[config.mk]
export PLATFORM = asap7
export DESIGN_NAME = tipi_rpi_link
export DESIGN_NICKNAME = d
export VERILOG_FILES = /design/src/rtl/tipi_link_pkg.sv /design/src/rtl/tipi_link_sync.sv /design/src/rtl/tipi_rpi_link.sv
export SDC_FILE = /design/constraint.sdc
export NUM_CORES = 1
export LEC_CHECK = 0
export ABC_AREA = 1
export BUFFER_PORTS_ARGS = -buffer_cell BUFx2_ASAP7_75t_R
export CAP_MARGIN = 10
export CORE_UTILIZATION = 25
export CORNER = WC
export CTS_BUF_LIST = BUFx8_ASAP7_75t_R BUFx16f_ASAP7_75t_R
export DETAILED_ROUTE_END_ITERATION = 10
export MAX_ROUTING_LAYER = M5
export REMOVE_ABC_BUFFERS = 1
export SLEW_MARGIN = 20
export SYNTH_ARGS = -nofsm -noshare
export SYNTH_HDL_FRONTEND = slang
export SYNTH_SLANG_ARGS = --single-unit
[constraint.sdc]
# times in ps, capacitances in fF
create_clock -name clk -period 430 [get_ports clk]
set_input_delay 21.5 -clock clk [delete_from_list [all_inputs] [get_ports clk]]
set_output_delay 21.5 -clock clk [all_outputs]
set_load 2 [all_outputs]
[src/rtl/tipi_link_pkg.sv]
// Shared definitions for the TIPI RPi-side serial link: command opcodes and
// the link master's state enumeration.
package tipi_link_pkg;

  localparam logic [1:0] OP_WR_RD = 2'b00;
  localparam logic [1:0] OP_WR_RC = 2'b01;
  localparam logic [1:0] OP_RD_TD = 2'b10;
  localparam logic [1:0] OP_RD_TC = 2'b11;

  typedef enum logic [3:0] {
    ST_IDLE,
    ST_SETUP,
    ST_LOAD_HI,
    ST_LOAD_LO,
    ST_BIT_LO,
    ST_BIT_HI,
    ST_LATCH_HI,
    ST_LATCH_LO,
    ST_DONE
  } link_state_t;

  // Left opcode bit selects the TI-originated (read) registers.
  function automatic logic op_is_read(input logic [1:0] op);
    return op[1];
  endfunction

endpackage

[src/rtl/tipi_link_sync.sv]
// Two-flop synchronizer for an asynchronous level input, cleared by reset.
module tipi_link_sync (
  input  logic clk,
  input  logic reset,
  input  logic d,
  output logic q
);

  logic meta;

  always_ff @(posedge clk or posedge reset) begin
    if (reset) begin
      meta <= '0;
      q    <= '0;
    end else begin
      meta <= d;
      q    <= meta;
    end
  end

endmodule

[src/rtl/tipi_rpi_link.sv]
// Serial-link master driving the TIPI CPLD shift interface: one byte per
// command, written into RD/RC or read back from TD/TC, MSB (bit 0) first.
module tipi_rpi_link
  import tipi_link_pkg::*;
#(
  parameter int unsigned CLK_DIV = 4
) (
  input  logic       clk,
  input  logic       reset,
  input  logic       cmd_valid,
  output logic       cmd_ready,
  input  logic [0:1] cmd_op,
  input  logic [0:7] cmd_data,
  output logic       rsp_valid,
  output logic [0:7] rsp_data,
  output logic       abort,
  input  logic       ti_reset_req,
  output logic       r_clk,
  output logic       r_le,
  output logic       r_rt,
  output logic       r_dc,
  output logic       r_dout,
  input  logic       r_din
);

  localparam logic [7:0] TICK_RELOAD = 8'(CLK_DIV - 1);

  link_state_t state, state_nx;
  logic [7:0]  tick;
  logic [2:0]  bit_cnt;
  logic [1:0]  op_q;
  logic [7:0]  data_q;
  logic [7:0]  shift_q;
  logic [7:0]  rsp_q;
  logic        sync_rst;
  logic        tick_end;
  logic        is_read;

  tipi_link_sync u_sync (
    .clk   (clk),
    .reset (reset),
    .d     (ti_reset_req),
    .q     (sync_rst)
  );

  assign tick_end = (tick == '0);
  assign is_read  = op_is_read(op_q);

  always_ff @(posedge clk or posedge reset) begin
    if (reset) begin
      state   <= ST_IDLE;
      tick    <= TICK_RELOAD;
      bit_cnt <= '0;
      op_q    <= '0;
      data_q  <= '0;
      shift_q <= '0;
      rsp_q   <= '0;
    end else begin
      state <= state_nx;
      if (state_nx != state) begin
        tick <= TICK_RELOAD;
      end else if (state != ST_IDLE) begin
        tick <= tick - 8'd1;
      end
      if (state == ST_IDLE && cmd_valid && !sync_rst) begin
        op_q    <= cmd_op;
        data_q  <= cmd_data;
        bit_cnt <= '0;
      end
      if (state == ST_BIT_HI && tick_end) begin
        bit_cnt <= bit_cnt + 3'd1;
      end
      // Sample just before r_clk rises; first bit ends up as the MSB.
      if (state == ST_BIT_LO && tick_end && is_read) begin
        shift_q <= {shift_q[6:0], r_din};
      end
      if (state == ST_DONE && is_read && !sync_rst) begin
        rsp_q <= shift_q;
      end
    end
  end

  always_comb begin
    state_nx  = state;
    cmd_ready = 1'b0;
    rsp_valid = 1'b0;
    abort     = 1'b0;
    r_clk     = 1'b0;
    r_le      = 1'b0;
    r_rt      = 1'b0;
    r_dc      = 1'b0;
    r_dout    = 1'b0;
    rsp_data  = rsp_q;

    case (state)
      ST_IDLE:     if (cmd_valid) state_nx = ST_SETUP;
      ST_SETUP:    if (tick_end) state_nx = is_read ? ST_LOAD_HI : ST_BIT_LO;
      ST_LOAD_HI:  if (tick_end) state_nx = ST_LOAD_LO;
      ST_LOAD_LO:  if (tick_end) state_nx = ST_BIT_LO;
      ST_BIT_LO:   if (tick_end) state_nx = ST_BIT_HI;
      ST_BIT_HI: begin
        if (tick_end) begin
          if (bit_cnt == 3'd7) begin
            state_nx = is_read ? ST_DONE : ST_LATCH_HI;
          end else begin
            state_nx = ST_BIT_LO;
          end
        end
      end
      ST_LATCH_HI: if (tick_end) state_nx = ST_LATCH_LO;
      ST_LATCH_LO: if (tick_end) state_nx = ST_DONE;
      ST_DONE:     state_nx = ST_IDLE;
      default:     state_nx = ST_IDLE;
    endcase

    // A synchronized TI reset overrides everything and quiets the link at once.
    if (sync_rst) begin
      state_nx = ST_IDLE;
      abort    = (state != ST_IDLE);
    end else begin
      cmd_ready = (state == ST_IDLE);
      if (state != ST_IDLE) begin
        r_rt = op_q[1];
        r_dc = op_q[0];
      end
      r_clk = (state == ST_BIT_HI);
      r_le  = (state == ST_LOAD_HI) || (state == ST_LATCH_HI);
      if (!is_read && (state == ST_BIT_LO || state == ST_BIT_HI)) begin
        r_dout = data_q[3'd7 - bit_cnt];
      end
      if (state == ST_DONE) begin
        rsp_valid = 1'b1;
        if (is_read) rsp_data = shift_q;
      end
    end
  end

endmodule

# After elaboration in Yosys (flattened, before gate mapping)
# Index checks and enable logic that the tools add are counted.
# totals
output_inout_bits	16
ff_bits	43
word_cells	74
in_bits	15
# op_classes
eq_ne	10
reduce_logical	17
n_lt_le_gt_ge	1
mux	34
n_addsub	3
# op_table
operator	count
$mux W4	11
$mux W8	5
$pmux W4 S8	1
$eq A4 B3 Y1 const B	4
$mux W1	13
$mux W3	3
$eq A4 B2 Y1 const B	2
$logic_and A1 B1 Y1	8
$logic_not A8 Y1	1
$sub A8 B1 Y8 const B	1
$eq A4 B1 Y1 const B	1
$eq A4 B4 Y1 const B	1
$logic_not A4 Y1	1
$lt A3 B4 Y1 const B	1
$ne A4 B4 Y1	1
$reduce_bool A2 Y1	2
$reduce_bool A4 Y1	1
$add A3 B1 Y3 const B	1
$bmux W1 S3	1
$eq A3 B3 Y1 const B	1
$sub A3 B3 Y3 const A	1
$logic_not A1 Y1	2
$logic_or A1 B1 Y1	2

# Longest topological paths before layout
# Gate-level depths: netlist of the first run.
# logic_depth
depth_word	7
depth_mapped	12
ltp_nobuf	11

# Modules after synthesis
# A second synthesis of the first run with hierarchy kept.
# hier_totals
cells_unflattened	280
hier_area_um2	37.995
# by_module_without_submodules
module	cells_per_inst	seq_area_each_um2	area_per_inst_um2	instances
tipi_rpi_link	274	15.542	36.975	1
tipi_link_sync	6	0.758	1.021	1

# Worst setup path after synthesis of the first run
# OpenSTA, ideal clock, no wires.
# synth_path
path_kind	reg-to-reg
startpoint	register tick[0]
endpoint	register tick[2]
arrival_time_ps	465.6
setup_time_ps	16.7
period_less_slack_ps	482.3
path_stages_with_launch	11
slack_ps	-52.3
cell_sequence	DFFASRHQNx1 > NAND2x2 > NOR2x2 > NAND2x2 > INVx4 > AOI21x1 > AOI21x1 > AOI21x1 > NOR2x1 > OAI21x1 > NOR3x1
# synth_between
elab_chain_cells	6
# synth_rtl
item	line_no	source
start: declaration	tipi_rpi_link.sv:29	logic [7:0] tick;
start signal: assignment	tipi_rpi_link.sv:63	tick <= tick - 8'd1;
$logic_not A8 Y1 (*)	tipi_rpi_link.sv:46	assign tick_end = (tick == '0);
$mux W4 (tied with other cells)	tipi_rpi_link.sv:111	ST_LATCH_LO: if (tick_end) state_nx = ST_DONE;
$pmux W4 S8 (*)	tipi_rpi_link.sv:95	case (state)
$mux W4 (*)	tipi_rpi_link.sv:117	if (sync_rst) begin
net state_nx[1]	tipi_rpi_link.sv:28	link_state_t state, state_nx;
$ne A4 B4 Y1 (*)	tipi_rpi_link.sv:60	if (state_nx != state) begin
$mux W8 / $reduce_bool A2 Y1 (equally long branches)	--	
# Mark *: on every way through the listed nets, which the timed path passes. The rest lies on a longest branch. The select of a mux whose other input is x is not followed.
# A chain may end at the register's enable or synchronous reset.

# Final worst setup path of the first run
# layout_path
startpoint	register tick[3]
endpoint	register tick[0]
# The elaborated chain is that of the path after synthesis.

==> results.txt, run 1 <==
run status = complete, but fails checks
failing checks = negative setup slack
final setup margin = -32.8 ps
RSZ-0062 raised after global routing = true
PD cells = 3690 nW/µm²
Ports = 31
worst vdd ir = 1270 µV
initial drt markers = 51
fin area = 55.4 µm²
minimum clock period = 463 ps
dpl hpwl = 609 µm
worst hold slack = 1.77 ps
die width = 14.5 µm
f_max = 2160 MHz
core box area = 151 µm²
switching fraction of total power = 35.3%
Core Rows = 45
combinational share of power = 29.5%
Arr. time, crit path = 501 ps
reg2reg setup slack = -33 ps
CTS Buf Count = 5
DRT antenna net count = 0
Setup WS pre-CTS = -44.0 ps
Yosys top cell by area = DFFASRHQNx1
Placer Congestion = 0.614
multi-input logic area = 20.3 µm²
Syn Std Cell Area = 39.0 µm²
synth warn = 1
hold_sp = ti_reset_req
Worst path depth = 10
Yosys reg bits = 43
critical path, cell by cell = NAND2x2 > NOR2x1 > BUFx2 > NAND3x1 > AOI21x1 > NOR2x1 > BUFx2 > XOR2x2 > AOI21x1 > NAND3x1
first-pass GRT wire length = 1320 µm
share of layout cells above drive strength 1 = 44.3%
largest net degree at the start of global routing = 25
crit-path leading delay family = simple AND/OR/NAND/NOR gates
Routed WL per cell = 1.48 µm
first-pass detailed-route iteration total = 3
clock sinks = 43
Worst Max-Slew Pin Slew = 173 ps
H-tree depth = 2
register share of total power = 36.3%
DP Area = 49.2 µm²
Syn Inst Count = 282
vias = 2,941
slowest CP cell = DFFASRHQNx1
WP buf/inv = 2
commonest cells after routing, fill and taps aside = BUFx2 (94), DFFASRHQNx1 (43), TIEHIx1 (43)
Worst R2R End = tick[0]
Area Overhead vs Synth = 41.9%
register area share after synthesis = 41.8%
mean number of vias per cell = 5.46
most common cell after layout, fill and taps aside = BUFx2
crit-path max FO = 4
Buffers on Ports = 30
Worst Setup Start Kind = flop
final setup fails = 19
internal power = 132 µW
Root Driver = BUFx8
Initial Utilization = 25.9%
pins over their slew limit = 0
R2R cell count = 10
Clk pwr share = 34.2%
Antenna diodes = 0
post-detailed-routing wire length = 798 µm
Yosys cell types = 28
r2r startpoint = tick[3]
CTS tree = done
vias in the first global route = 2,832
total power = 205 µW
endpoints failing hold = 0
DRC viols = 0
worst hold path depth = 3
Synth area leaders = DFFASRHQNx1 (42%), NOR2x1 (7.4%), AO21x1 (7.0%), NAND2x1 (5.6%), AOI21x1 (4.2%)
Setup CP Type = reg -> reg
Switch Pwr = 72.2 µW
layout net count = 463
LEAKAGE = 753 nW
fin util = 36.7%
FILL cells = 699
CP max stage delay = 107 ps
Worst Setup End Kind = flop
die area = 210 µm²
max-cap violations = 0
clock skew = 3.87 ps
CTS clk-pin slew, worst paths = 27 ps
Synth top area share = 41.8%
Overflow after GRT = 0
WP data required = 469 ps
aggregate global-route resource usage = 6.37%
Tcrit/Tclk final = 108%
maximum root-to-sink buffer count = 2
Post-Syn Area per Cell = 0.138 µm²
Clock Latency Late Sink = 70 ps
Rel. slew slack = 46.0%
Min-Delay Path Class = in -> reg
Die Y = 14.5 µm
worst hold path endpoint = u_sync.meta
Reg area = 16.3 µm²
==> sequential cells by signal, indices dropped and copies added, names as in the netlist <==
register / cells
shift_q: 8
tick: 8
rsp_q: 8
data_q: 8
bit_cnt: 3
u_sync.q: 1
op_q: 2
state: 4
u_sync.meta: 1
==> power by group through the flow <==
stage          Sequential, mW  Combinational (mW)  Clock, mW
2_1_floorplan          0.0774              0.0366          0
3_3_place_gp           0.0755              0.0544          0
3_5_place_dp           0.0757              0.0546          0
4_1_cts                0.0742              0.0587     0.0716
5_1_grt                0.0747              0.0634     0.0746
6_report               0.0742              0.0603     0.0700
==> routing by layer <==
metal  GRT usage (%)  routed length (µm)  share of wire (%)  vias to the layer above
M7                 -                   0                  0                        -
M6                 -                   0                  0                        0
M4              1.11                  38                4.8                       24
M2              10.9                 323                 40                     1620
M1                 -                   -                  -                     1189
M5              1.55                  21                2.6                        0
M3              10.2                 414                 52                      108
==> metrics by stage <==
stage               instances  setup TNS (ps)
floorplan                 312           -1042
global placement          492            -259
detailed placement        492            -331
CTS                       533            -464
global route              539            -772
finish                    539            -386
==> cell families (layout without fill, tap and decap cells) <==
family	count (synthesis)	in the layout	synth area share [%]
AOI/OAI and AO/OA	70	70	18.2
other	1	43	0.112
xor gates and xnor gates	8	8	3.29
DFF	43	43	41.8
buffers and inverters	52	177	8.45
and+or+nand+nor	108	108	28.1
==> synthesized netlist by cell type <==
cell type and instances:
AO32x1 3, NOR2x2 3, INVx1 35, INVx3 1, OR4x1 1, NOR2x1 33
BUFx4f 2, XNOR2x2 2, NAND3x1 6, AND4x2 1, BUFx12f 2, AND3x1 14
NAND2x2 7, OA21x2 10, XOR2x2 6, AOI21x1 14, DFFASRHQNx1 43, NOR3x1 6
INVx2 1, INVx4 2, NAND2x1 25, AO21x1 31, BUFx2 8, OAI21x1 12
INVx6 1, AND2x2 11, TIEHIx1 1, OR5x1 1
==> area by class of cell <==
type / count / share of cell area [%]
Multi-Input combinational cell: 186 / 36.6
Tie cell: 43 / 3.40
Inverter: 40 / 3.66
Timing Repair Buffer: 129 / 20.0
Clock buffer: 5 / 1.58
Sequential cell: 43 / 29.4
Tap cell: 90 / 4.74
Clock inverter: 3 / 0.527
==> worst min-delay path, delay by kind of cell <==
family,cells,cell delay [ps]
buf+inv,3,75
==> how the worst max path moves through the flow <==
| stage | slack, ps | start | to |
|---|---|---|---|
| after global placement | -34 | tick[2] | tick[0] |
| after CTS | -31 | tick[3] | tick[0] |
| after global routing | -49 | tick[0] | tick[2] |
| after floorplan | -56 | tick[0] | tick[2] |
| after detailed placement | -44 | tick[2] | tick[3] |
| final | -33 | tick[3] | tick[0] |
==> timing repair <==
item / in CTS / in global routing
pin swaps: 16 / 7
gates cloned: 1 / 1
setup buffers: 19 / 6
endpoints found under the setup margin: 28 / 33
hold endpoints to repair: 32 / 0
hold buffers: 13 / 0
gates resized for setup: 30 / 19
Note: power is estimated with default switching activity, not from simulation.
==> run 2, diff against run 1 <==
--- a/config.mk
+++ b/config.mk
@@ -8,7 +8,7 @@
 export ABC_AREA = 1
 export BUFFER_PORTS_ARGS = -buffer_cell BUFx2_ASAP7_75t_R
 export CAP_MARGIN = 10
-export CORE_UTILIZATION = 25
+export CORE_UTILIZATION = 30
 export CORNER = WC
 export CTS_BUF_LIST = BUFx8_ASAP7_75t_R BUFx16f_ASAP7_75t_R
 export DETAILED_ROUTE_END_ITERATION = 10
==> constraint.sdc (replaced) <==
# times in ps, capacitances in fF
create_clock -name clk -period 430 [get_ports clk]
set_input_delay 21.5 -clock clk [delete_from_list [all_inputs] [get_ports clk]]
set_output_delay 21.5 -clock clk [all_outputs]
set_load 10 [all_outputs]
==> results.txt, run 2 (synthesis results as in run 1) <==
first-pass GRT wire length = 1330 µm (+0.30%)
Placer Congestion = 0.598 (-2.7%)
initial drt markers = 42 (-18%)
minimum clock period = 459 ps (-3.67 ps)
Initial Utilization = 31.1% (+5.2 points)
pins over their slew limit = 0 (unchanged)
core box area = 126 µm² (-17%)
Reg area = 16.3 µm² (unchanged)
maximum root-to-sink buffer count = 2 (unchanged)
endpoints failing hold = 0 (unchanged)
CP max stage delay = 108 ps (about the same)
DRT antenna net count = 0 (unchanged)
first-pass detailed-route iteration total = 3 (unchanged)
Routed WL per cell = 1.53 µm (+3.2%)
layout net count = 453 (-2.2%)
commonest cells after routing, fill and taps aside = BUFx2 (76), DFFASRHQNx1 (43), TIEHIx1 (43)
slowest CP cell = DFFASRHQNx1
Root Driver = BUFx8
max-cap violations = 0 (unchanged)
crit-path max FO = 7 (+3)
Core Rows = 41 (-8.9%)
Antenna diodes = 0 (unchanged)
aggregate global-route resource usage = 7.53% (+1.2 points)
die width = 13.4 µm (-7.5%)
RSZ-0062 raised after global routing = true
CTS clk-pin slew, worst paths = 26 ps (about the same)
Rel. slew slack = 35.1% (-11 points)
Arr. time, crit path = 499 ps (-2 ps)
Buffers on Ports = 30 (unchanged)
Setup WS pre-CTS = -45.3 ps (-1.24 ps)
largest net degree at the start of global routing = 30 (+20%)
CTS tree = done
final setup fails = 17 (-2)
WP buf/inv = 2 (unchanged)
Tcrit/Tclk final = 107% (-0.85 points)
clock skew = 3.87 ps (-0.00494 ps)
Clock Latency Late Sink = 69 ps (about the same)
Area Overhead vs Synth = 41.6%
DRC viols = 0 (unchanged)
most common cell after layout, fill and taps aside = BUFx2
multi-input logic area = 20.4 µm² (+0.65%)
f_max = 2180 MHz (+0.80%)
worst vdd ir = 1400 µV (+10%)
LEAKAGE = 762 nW (+1.1%)
clock sinks = 43 (unchanged)
Worst Max-Slew Pin Slew = 208 ps (+34.7 ps)
Die Y = 13.4 µm (-7.5%)
worst hold slack = 2.76 ps (+0.986 ps)
WP data required = 470 ps (+2 ps)
share of layout cells above drive strength 1 = 42.8% (-1.5 points)
vias in the first global route = 2,882 (+1.8%)
Ports = 31 (unchanged)
die area = 180 µm² (-14%)
Non-Filler Instances = 521 (-3.3%)
failing checks = negative setup slack
crit-path leading delay family = simple AND/OR/NAND/NOR gates
H-tree depth = 2 (unchanged)
dpl hpwl = 578 µm (-5.1%)
placed cells = 471 (-4.3%)
FILL cells = 595 (-15%)
total power = 209 µW (+2.2%)
vias = 2,884 (-1.9%)
Worst Setup Start Kind = flop
mean number of vias per cell = 5.54 (+1.4%)
post-detailed-routing wire length = 796 µm (-0.25%)
CTS Buf Count = 5 (unchanged)
Overflow after GRT = 0 (unchanged)
critical path, cell by cell = NAND2x2 > NOR2x2 > NAND2x2 > BUFx3 > OAI21x1 > AOI21x1 > NAND2x1 > AOI21x1 > OAI21x1 > BUFx6f > NOR3x1
Min-Delay Path Class = in -> async
final setup margin = -29.1 ps (+3.67 ps)
Worst Setup End Kind = flop
PD cells = 3780 nW/µm² (+2.4%)
run status = complete, but fails checks
Setup CP Type = reg -> reg
## run 2: changes by cell type in the layout (fill, tap and decap cells not counted), sizes merged
cell / change
BUF: -9
INV: -2
CKINVDC: +1
## run 2: final timing paths
check / start / endpoint / slack (ps) / depth (start not counted)
min reg2reg: u_sync.meta / u_sync.q / 69 / 1
max: tick[1] / tick[2] / -29 / 11
max in group asynchronous: reset / state[3] / 290 / 3
min: reset / state[1] / 3 / 2
max reg2reg: tick[1] / tick[2] / -29 / 11
min in group clk: ti_reset_req / u_sync.meta / 4 / 3
## run 2: area by class of cell
cell class              instances  share of cell area, %
well taps                      82                   4.33
clock inverters                 2                  0.686
clock buffers                   6                   1.90
multi-input cells             186                   36.9
repair buffers                119                   19.6
tie cells                      43                   3.40
flip-flops and latches         43                   29.5
inverters                      40                   3.59
## run 2: per-stage QoR
| step | TNS [ps] | cell area, µm² | util (%) |
|---|---|---|---|
| 2_1_floorplan | -3024 | 39.5 | - |
| 3_3_place_gp | -343 | 48.0 | 38.2 |
| 3_5_place_dp | -408 | 48.0 | 38.2 |
| 4_1_cts | -381 | 54.0 | 43.0 |
| 5_1_grt | -701 | 55.2 | 44.0 |
| 6_report | -472 | 55.2 | 44.0 |
## run 2: repair_timing
| item | CTS | global route |
|---|---|---|
| pin swaps | 13 | 10 |
| hold buffers | 12 | 0 |
| cloned | 1 | 0 |
| resized for setup | 47 | 22 |
| endpoints found under the setup margin | 20 | 23 |
| hold endpoints to repair | 11 | 0 |
| setup buffers | 24 | 5 |
## run 2: layer usage
metal	routed length (µm)	vias to the layer above	global-route usage, %
M4	49	20	1.49
M5	14	0	1.19
M2	313	1585	12.8
M3	418	111	12.5
M7	0	-	-
M1	-	1168	-
M6	0	0	-
## run 2: power by group
| part | total (mW) | leakage [nW] | internal, mW | switching, mW |
|---|---|---|---|---|
| logic | 0.0630 | 652 | 0.0290 | 0.0334 |
| registers | 0.0737 | 87.0 | 0.0687 | 0.00499 |
| clock network | 0.0722 | 22.4 | 0.0390 | 0.0332 |
| total | 0.209 | 762 | 0.137 | 0.0716 |
